<file path="src/rtl/cpu15_pkg.sv">
// ---------------------------------------------------------------------------
// cpu15_pkg
// Shared definitions for the 15-bit CPU front end:
//   - opcode encodings (IR[14:11])
//   - instruction field bit positions
//   - fetch/decode state encoding
//   - is_ctrl(): opcodes resolved inside fetch/decode (never issued)
// No ports (package).
// ---------------------------------------------------------------------------
package cpu15_pkg;

  // Opcodes
  localparam logic [3:0] OP_MOV = 4'h0;
  localparam logic [3:0] OP_ADD = 4'h1;
  localparam logic [3:0] OP_SUB = 4'h2;
  localparam logic [3:0] OP_AND = 4'h3;
  localparam logic [3:0] OP_OR  = 4'h4;
  localparam logic [3:0] OP_SL  = 4'h5;
  localparam logic [3:0] OP_SR  = 4'h6;
  localparam logic [3:0] OP_SRA = 4'h7;
  localparam logic [3:0] OP_LDL = 4'h8;
  localparam logic [3:0] OP_LDH = 4'h9;
  localparam logic [3:0] OP_CMP = 4'hA;
  localparam logic [3:0] OP_JE  = 4'hB;
  localparam logic [3:0] OP_JMP = 4'hC;
  localparam logic [3:0] OP_LD  = 4'hD;
  localparam logic [3:0] OP_ST  = 4'hE;
  localparam logic [3:0] OP_HLT = 4'hF;

  // Field bit positions within the 15-bit instruction word
  localparam int OP_MSB  = 14;
  localparam int OP_LSB  = 11;
  localparam int RA_MSB  = 10;
  localparam int RA_LSB  = 8;
  localparam int RB_MSB  = 7;
  localparam int RB_LSB  = 5;
  localparam int IMM_MSB = 7;
  localparam int IMM_LSB = 0;

  // Fetch/decode sequencer states
  typedef enum logic [1:0] {
    S_ADDR  = 2'd0,
    S_LATCH = 2'd1,
    S_ISSUE = 2'd2,
    S_HALT  = 2'd3
  } fd_state_t;

  // Control-flow opcodes are resolved locally and never handed to execute.
  function automatic logic is_ctrl(input logic [3:0] op);
    return (op == OP_JE) || (op == OP_JMP) || (op == OP_HLT);
  endfunction

endpackage

</file>
<file path="src/rtl/fetch_decode_if.sv">
// ---------------------------------------------------------------------------
// fetch_decode_if
// Issue channel between fetch/decode and the execute unit.
//   DEC_VALID  fetch/decode -> execute  decoded instruction valid
//   OP         fetch/decode -> execute  opcode
//   REG_A      fetch/decode -> execute  destination/first register
//   REG_B      fetch/decode -> execute  source register
//   IMM        fetch/decode -> execute  immediate / address
//   EX_READY   execute -> fetch/decode  instruction accepted
//   ZERO_FLAG  execute -> fetch/decode  zero result of last cmp
// Modports: master = fetch/decode side, slave = execute side.
// ---------------------------------------------------------------------------
interface fetch_decode_if;
  logic       DEC_VALID;
  logic [3:0] OP;
  logic [2:0] REG_A;
  logic [2:0] REG_B;
  logic [7:0] IMM;
  logic       EX_READY;
  logic       ZERO_FLAG;

  modport master (
    output DEC_VALID, OP, REG_A, REG_B, IMM,
    input  EX_READY, ZERO_FLAG
  );

  modport slave (
    input  DEC_VALID, OP, REG_A, REG_B, IMM,
    output EX_READY, ZERO_FLAG
  );
endinterface

</file>
<file path="src/rtl/insn_field_split.sv">
// ---------------------------------------------------------------------------
// insn_field_split
// Combinational instruction splitter: slices an instruction word into its
// fields and flags the locally-resolved control-flow opcodes. Also used by
// the disassembling trace monitor.
//   i_ir      in   15  instruction word
//   o_op      out  4   opcode
//   o_reg_a   out  3   destination/first register
//   o_reg_b   out  3   source register
//   o_imm     out  8   immediate / address
//   o_is_jmp  out  1   opcode is jmp
//   o_is_je   out  1   opcode is je
//   o_is_hlt  out  1   opcode is hlt
// ---------------------------------------------------------------------------
module insn_field_split
  import cpu15_pkg::*;
(
  input  logic [OP_MSB:0] i_ir,
  output logic [3:0]      o_op,
  output logic [2:0]      o_reg_a,
  output logic [2:0]      o_reg_b,
  output logic [7:0]      o_imm,
  output logic            o_is_jmp,
  output logic            o_is_je,
  output logic            o_is_hlt
);

  assign o_op     = i_ir[OP_MSB:OP_LSB];
  assign o_reg_a  = i_ir[RA_MSB:RA_LSB];
  assign o_reg_b  = i_ir[RB_MSB:RB_LSB];
  // IMM overlaps REG_B; the opcode decides which one execute uses.
  assign o_imm    = i_ir[IMM_MSB:IMM_LSB];
  assign o_is_jmp = (o_op == OP_JMP);
  assign o_is_je  = (o_op == OP_JE);
  assign o_is_hlt = (o_op == OP_HLT);

endmodule

</file>
<file path="src/rtl/fetch_decode.sv">
// ---------------------------------------------------------------------------
// fetch_decode
// Instruction fetch/decode front end of the 15-bit CPU. Drives the program
// address into a registered ROM, latches the returned word into the IR,
// resolves jmp/je/hlt locally and issues every other instruction to the
// execute unit over a valid/ready handshake.
//   CLK_FT    in   1       system clock, rising edge
//   RESET_N   in   1       asynchronous active-low reset
//   P_COUNT   out  PC_W    program address to the ROM (registered PC)
//   PROM_OUT  in   INSN_W  ROM data, registered by the ROM on CLK_FT
//   HALTED    out  1       hlt retired; core stopped
//   ex        master       issue channel (DEC_VALID/OP/REG_A/REG_B/IMM,
//                          EX_READY/ZERO_FLAG)
// ---------------------------------------------------------------------------
module fetch_decode
  import cpu15_pkg::*;
#(
  parameter int              PC_W     = 8,
  parameter int              INSN_W   = 15,
  parameter logic [PC_W-1:0] RESET_PC = '0
) (
  input  logic              CLK_FT,
  input  logic              RESET_N,
  output logic [PC_W-1:0]   P_COUNT,
  input  logic [INSN_W-1:0] PROM_OUT,
  output logic              HALTED,
  fetch_decode_if.master    ex
);

  fd_state_t         r_state;
  logic [PC_W-1:0]   r_pc;
  logic [INSN_W-1:0] r_ir;
  logic              r_dec_valid;
  logic              r_halted;

  logic [3:0]        w_op;
  logic [2:0]        w_reg_a;
  logic [2:0]        w_reg_b;
  logic [7:0]        w_imm;
  logic              w_is_jmp;
  logic              w_is_je;
  logic              w_is_hlt;
  logic [PC_W-1:0]   w_target;
  logic [PC_W-1:0]   w_pc_inc;

  insn_field_split u_split (
    .i_ir     (r_ir),
    .o_op     (w_op),
    .o_reg_a  (w_reg_a),
    .o_reg_b  (w_reg_b),
    .o_imm    (w_imm),
    .o_is_jmp (w_is_jmp),
    .o_is_je  (w_is_je),
    .o_is_hlt (w_is_hlt)
  );

  // Branch target is IMM resized to the PC width; increment wraps naturally.
  assign w_target = PC_W'(w_imm);
  assign w_pc_inc = r_pc + PC_W'(1);

  always_ff @(posedge CLK_FT or negedge RESET_N) begin
    if (!RESET_N) begin
      r_state     <= S_ADDR;
      r_pc        <= RESET_PC;
      r_ir        <= '0;
      r_dec_valid <= 1'b0;
      r_halted    <= 1'b0;
    end else begin
      case (r_state)
        // ROM samples P_COUNT on this edge.
        S_ADDR: r_state <= S_LATCH;

        // DEC_VALID is decided from the incoming word so it is registered
        // in the same edge that loads the IR.
        S_LATCH: begin
          r_ir        <= PROM_OUT;
          r_dec_valid <= !is_ctrl(PROM_OUT[OP_MSB:OP_LSB]);
          r_state     <= S_ISSUE;
        end

        S_ISSUE: begin
          if (w_is_jmp) begin
            r_pc    <= w_target;
            r_state <= S_ADDR;
          end else if (w_is_je) begin
            r_pc    <= ex.ZERO_FLAG ? w_target : w_pc_inc;
            r_state <= S_ADDR;
          end else if (w_is_hlt) begin
            r_halted <= 1'b1;
            r_state  <= S_HALT;
          end else if (ex.EX_READY) begin
            r_pc        <= w_pc_inc;
            r_dec_valid <= 1'b0;
            r_state     <= S_ADDR;
          end
        end

        // Terminal until reset.
        S_HALT: r_state <= S_HALT;
      endcase
    end
  end

  assign P_COUNT      = r_pc;
  assign HALTED       = r_halted;
  assign ex.DEC_VALID = r_dec_valid;
  assign ex.OP        = w_op;
  assign ex.REG_A     = w_reg_a;
  assign ex.REG_B     = w_reg_b;
  assign ex.IMM       = w_imm;

endmodule

</file>
<file path="src/flat_wrapper.sv">
// flat-port wrapper written by rule: the top's interface ports become plain ports
module fetch_decode_flat import cpu15_pkg::*;
#(
  parameter int              PC_W     = 8,
  parameter int              INSN_W   = 15,
  parameter logic [PC_W-1:0] RESET_PC = '0
)
  (CLK_FT, RESET_N, P_COUNT, PROM_OUT, HALTED, ex_DEC_VALID, ex_OP, ex_REG_A, ex_REG_B, ex_IMM, ex_EX_READY, ex_ZERO_FLAG);
  fetch_decode_if ex_i ();
  input  logic CLK_FT;
  input  logic RESET_N;
  output logic [PC_W-1:0] P_COUNT;
  input  logic [INSN_W-1:0] PROM_OUT;
  output logic HALTED;
  output wire logic [$bits(ex_i.DEC_VALID)-1:0] ex_DEC_VALID;
  output wire logic [$bits(ex_i.OP)-1:0] ex_OP;
  output wire logic [$bits(ex_i.REG_A)-1:0] ex_REG_A;
  output wire logic [$bits(ex_i.REG_B)-1:0] ex_REG_B;
  output wire logic [$bits(ex_i.IMM)-1:0] ex_IMM;
  input wire logic [$bits(ex_i.EX_READY)-1:0] ex_EX_READY;
  input wire logic [$bits(ex_i.ZERO_FLAG)-1:0] ex_ZERO_FLAG;
  assign ex_DEC_VALID = ex_i.DEC_VALID;
  assign ex_OP = ex_i.OP;
  assign ex_REG_A = ex_i.REG_A;
  assign ex_REG_B = ex_i.REG_B;
  assign ex_IMM = ex_i.IMM;
  assign ex_i.EX_READY = ex_EX_READY;
  assign ex_i.ZERO_FLAG = ex_ZERO_FLAG;
  fetch_decode #(.PC_W(PC_W), .INSN_W(INSN_W), .RESET_PC(RESET_PC)) u_core (.CLK_FT(CLK_FT), .RESET_N(RESET_N), .P_COUNT(P_COUNT), .PROM_OUT(PROM_OUT), .HALTED(HALTED), .ex(ex_i));
endmodule
</file>
<file path="config.mk">
export PLATFORM = ihp-sg13g2
export DESIGN_NAME = fetch_decode_flat
export DESIGN_NICKNAME = d
export VERILOG_FILES = /design/src/rtl/cpu15_pkg.sv /design/src/rtl/fetch_decode_if.sv /design/src/rtl/insn_field_split.sv /design/src/rtl/fetch_decode.sv /design/src/flat_wrapper.sv
export SDC_FILE = /design/constraint.sdc
export NUM_CORES = 1
export LEC_CHECK = 0
export BUFFER_PORTS_ARGS = -buffer_cell sg13g2_buf_2
export CAP_MARGIN = 5
export CORE_MARGIN = 35
export CORE_UTILIZATION = 51
export DETAILED_ROUTE_END_ITERATION = 6
export PLACE_DENSITY = 0.81
export SYNTH_ARGS = -nofsm -noshare
export SYNTH_HDL_FRONTEND = slang
export SYNTH_SLANG_ARGS = --single-unit
</file>
<file path="constraint.sdc">
create_clock -name CLK_FT -period 1.32 [get_ports CLK_FT]
set_clock_uncertainty 0.1 [all_clocks]
set_input_delay 0.132 -clock CLK_FT [delete_from_list [all_inputs] [get_ports CLK_FT]]
set_output_delay 0.132 -clock CLK_FT [all_outputs]
set_load 0.005 [all_outputs]
</file>
==> impl_results.md <==
* Final clock period utilization by the worst path at 94.50%
* Final critical-path required period at 1.247 ns
* 1st-pass router iterations at 4
* Total Negative Setup Slacks at 0 ns
* Startpoint type of the worst setup path: flop
* Worst EP required at 1.28 ns
* Buffers added on ports at 46
* Maximum Capacitance Violations at 0
* Routed via count at 1144
* Result of the run: finished, final reports clean
* Root buf cell: sg13g2_buf_4
* Clock Sinks at 27
* Sw Ratio at 27.73%
* Leading cell type by number of instances after synthesis: sg13g2_dfrbpq_1
* Final wirelength at 5781 um
* Class of the tightest hold or removal check: in2reg
* Internal power consumption at 2.449 mW
* Initial core utilization at 55.46%
* Primary FF master, synth: sg13g2_dfrbpq_1
* Flop pwr share at 53.9%
* Core Box Area at 4473 um2
* Final HPWL from detailed placement at 4734 um
* Number of different library cells in the post-synthesis netlist at 21
* Number of global-route vias before repair at 1136
* Utilization after layout at 68.48%
* # Taps at 0
* Part of the power in combinational logic at 36.7%
* Post-synth net total at 155
* I/O pin count at 47
* List of most frequent post-synthesis cells: 27 x sg13g2_dfrbpq_1, 18 x sg13g2_o21ai_1, 17 x sg13g2_inv_1
* Share of the yosys chip area belonging to registers at 53.33%
* Pleak at 108.1 nW
* Pins over their fanout limit at 0
* Maximum fanout along the worst path at 8
* Type of the setup path with the least slack: reg2reg
* Clock insertion delay at the later pin of the skew report at 0.20 ns
* Worst slew margin relative to its limit at 90.36%
* Post-synthesis cell count at 136
* Final setup viols at 0
* Post-synthesis sequential element count at 27
* Die Y at 139.7 um
* Worst Tran Pin Value at 0.2416 ns
* RSZ-0062 raised after global routing: false
* Fraction of final layout cells sized beyond drive strength 1 at 30.00%
* Number of slew-limit violations in the final report at 0
* Number of buffers on the longest clock path at 2
* Footprint of the flip-flops and latches at 1326 um2
* Die boundary width at 139.7 um
* CTS tree: built
* Reported net switching power at 0.9397 mW
* Synth warnings at 1
* Setup crit end kind: flop
* Maximum number of pins on one net before global-route repair at 9
* Area growth from synthesis to layout at 23.48%
* # fillers at 218
* Total global routing overflow at 0
* Post-DRT Antenna Nets at 0
* Detailed-route wire length per cell at 28.91 um
* Die Area at 19530 um2
* Clock-pin slew of the registers on the worst-case setup and hold paths at 0.05 ns
* Multi-input gate area in the final layout at 909.0 um2
* Cell type with the largest total area after synthesis: sg13g2_dfrbpq_1
* Max Fclk at 801.6 MHz
* Post-synth design cell area at 2480 um2
* Arrival @ worst endpoint at 1.21 ns
* Mean instance size in the synthesized netlist at 18.24 um2
* Std cell rows at 17
* Placer congestion estimate at 0.5496
* Iter 0 DRT Violations at 80
* Fraction of power consumed by the clock network at 9.3%
* Leading post-synthesis cells by cell area: sg13g2_dfrbpq_1 53%, sg13g2_mux2_1 10%, sg13g2_o21ai_1 6.6%
* Max VDD drop at 11.48 mV
* CTS H-Tree Depth at 2
* GR Util All Layers at 3.952%
* Diode insertion count for antenna repair at 0
* Number of nets in the final layout at 220
* Area share of the largest cell type after synthesis at 53.33%
* Number of antenna violations at the first check in global routing at 0
* Clock buffers created by TritonCTS at 5
* Buffer count from post-CTS setup fixing at 0
* Power per cell area at 1106 nW/um2
* Number of design rule violations left after detail routing at 0
* Global-route wire length before repair at 8380 um
* Mean number of vias per cell at 5.720
* Final hold violation count at 0
[cells in the final DEF (no fill, tap or decap)]
master and instances:
sg13g2_and4_2 1, sg13g2_and4_1 2, sg13g2_nor2_1 3, sg13g2_dfrbpq_2 2, sg13g2_nand2b_1 2, sg13g2_inv_1 18
sg13g2_o21ai_1 18, sg13g2_a221oi_1 1, sg13g2_dfrbpq_1 25, sg13g2_mux2_1 14, sg13g2_nor3_1 1, sg13g2_nor2b_2 1
sg13g2_nand3b_1 1, sg13g2_a21oi_1 3, sg13g2_mux2_2 1, sg13g2_buf_2 50, sg13g2_buf_4 5, sg13g2_a22oi_1 8
sg13g2_nor2b_1 6, sg13g2_a21o_1 2, sg13g2_buf_1 10, sg13g2_nand2_1 11, sg13g2_dlygate4sd3_1 8, sg13g2_and2_1 7
[sequential cells by signal, summed over array words and instances (netlist names)]
name / flops
u_core.r_ir: 15
u_core.HALTED: 1
u_core.ex.DEC_VALID: 1
u_core.r_state: 2
u_core.P_COUNT: 8
[layer usage]
| metal | global-route usage [%] | part of all wire, % | vias up | wire length (um) |
|---|---|---|---|---|
| Metal5 | 0 | 0 | - | 0 |
| Metal4 | 0 | 3.2 | 0 | 187 |
| Metal2 | 9.909 | 52 | 518 | 3000 |
| Metal1 | - | - | 604 | - |
| Metal3 | 6.275 | 45 | 22 | 2593 |
[critical path: stages, from the launching register on]
cell	delay, ns
sg13g2_dfrbpq_1	0.24
sg13g2_nand3b_1	0.11
sg13g2_a221oi_1	0.22
sg13g2_and2_1	0.15
sg13g2_buf_2	0.12
sg13g2_o21ai_1	0.06
sg13g2_a22oi_1	0.11
[worst paths after layout]
path	startpoint	to	slack, ns	depth (start not counted)
max in group asynchronous	RESET_N	u_core.r_ir[12]	0.76	2
worst min-delay path	PROM_OUT[8]	u_core.r_ir[8]	0.02	2
worst max-delay path	u_core.r_ir[13]	u_core.P_COUNT[4]	0.07	6
worst min register to register	u_core.HALTED	u_core.HALTED	0.19	1
min in group asynchronous	RESET_N	u_core.P_COUNT[0]	0.05	1
worst max register to register	u_core.r_ir[13]	u_core.P_COUNT[4]	0.07	6
[repair_timing]
item	in CTS	in global routing
hold buffers	8	0
gates resized for setup	0	5
endpoints found under the setup margin	0	7
endpoints found under the hold margin	8	0
[power by group through the flow]
stage / Combinational [mW] / Clock [mW] / Sequential (mW)
final: 1.25 / 0.316 / 1.83
after global routing: 1.38 / 0.349 / 1.86
after CTS: 1.26 / 0.323 / 1.82
after detailed placement: 1.24 / 0 / 1.84
after global placement: 1.19 / 0 / 1.82
after floorplan: 0.819 / 0 / 1.81
[cell type report]
cell class	instances	area share, %
Inverter	17	3.021
Multi-Input combinational cell	82	29.68
Clock buffer	5	2.370
Timing Repair Buffer	68	21.45
Clock inverter	1	0.1777
Sequential cell	27	43.31
[per-stage QoR]
step	power, mW	instance area, um2	std cells	hold WS [ns]	setup WS, ns
4_1_cts	3.405	3052	200	0.01569	0.05109
2_1_floorplan	2.633	2480	136	0.1276	0.1969
5_1_grt	3.590	3063	200	0.01226	0.006807
3_3_place_gp	3.010	2843	186	0.1734	0.1208
3_5_place_dp	3.072	2843	186	0.1790	0.08649
6_report	3.389	3063	200	0.02206	0.07255
[logic make-up after synthesis]
kind of cell           synth area share [%]
and+or+nand+nor                       12.66
AOI/OAI and AO/OA                     12.79
DFF                                   53.33
buffers and inverters                 10.17
muxes                                 11.05
(Power assumes the default switching activity.)
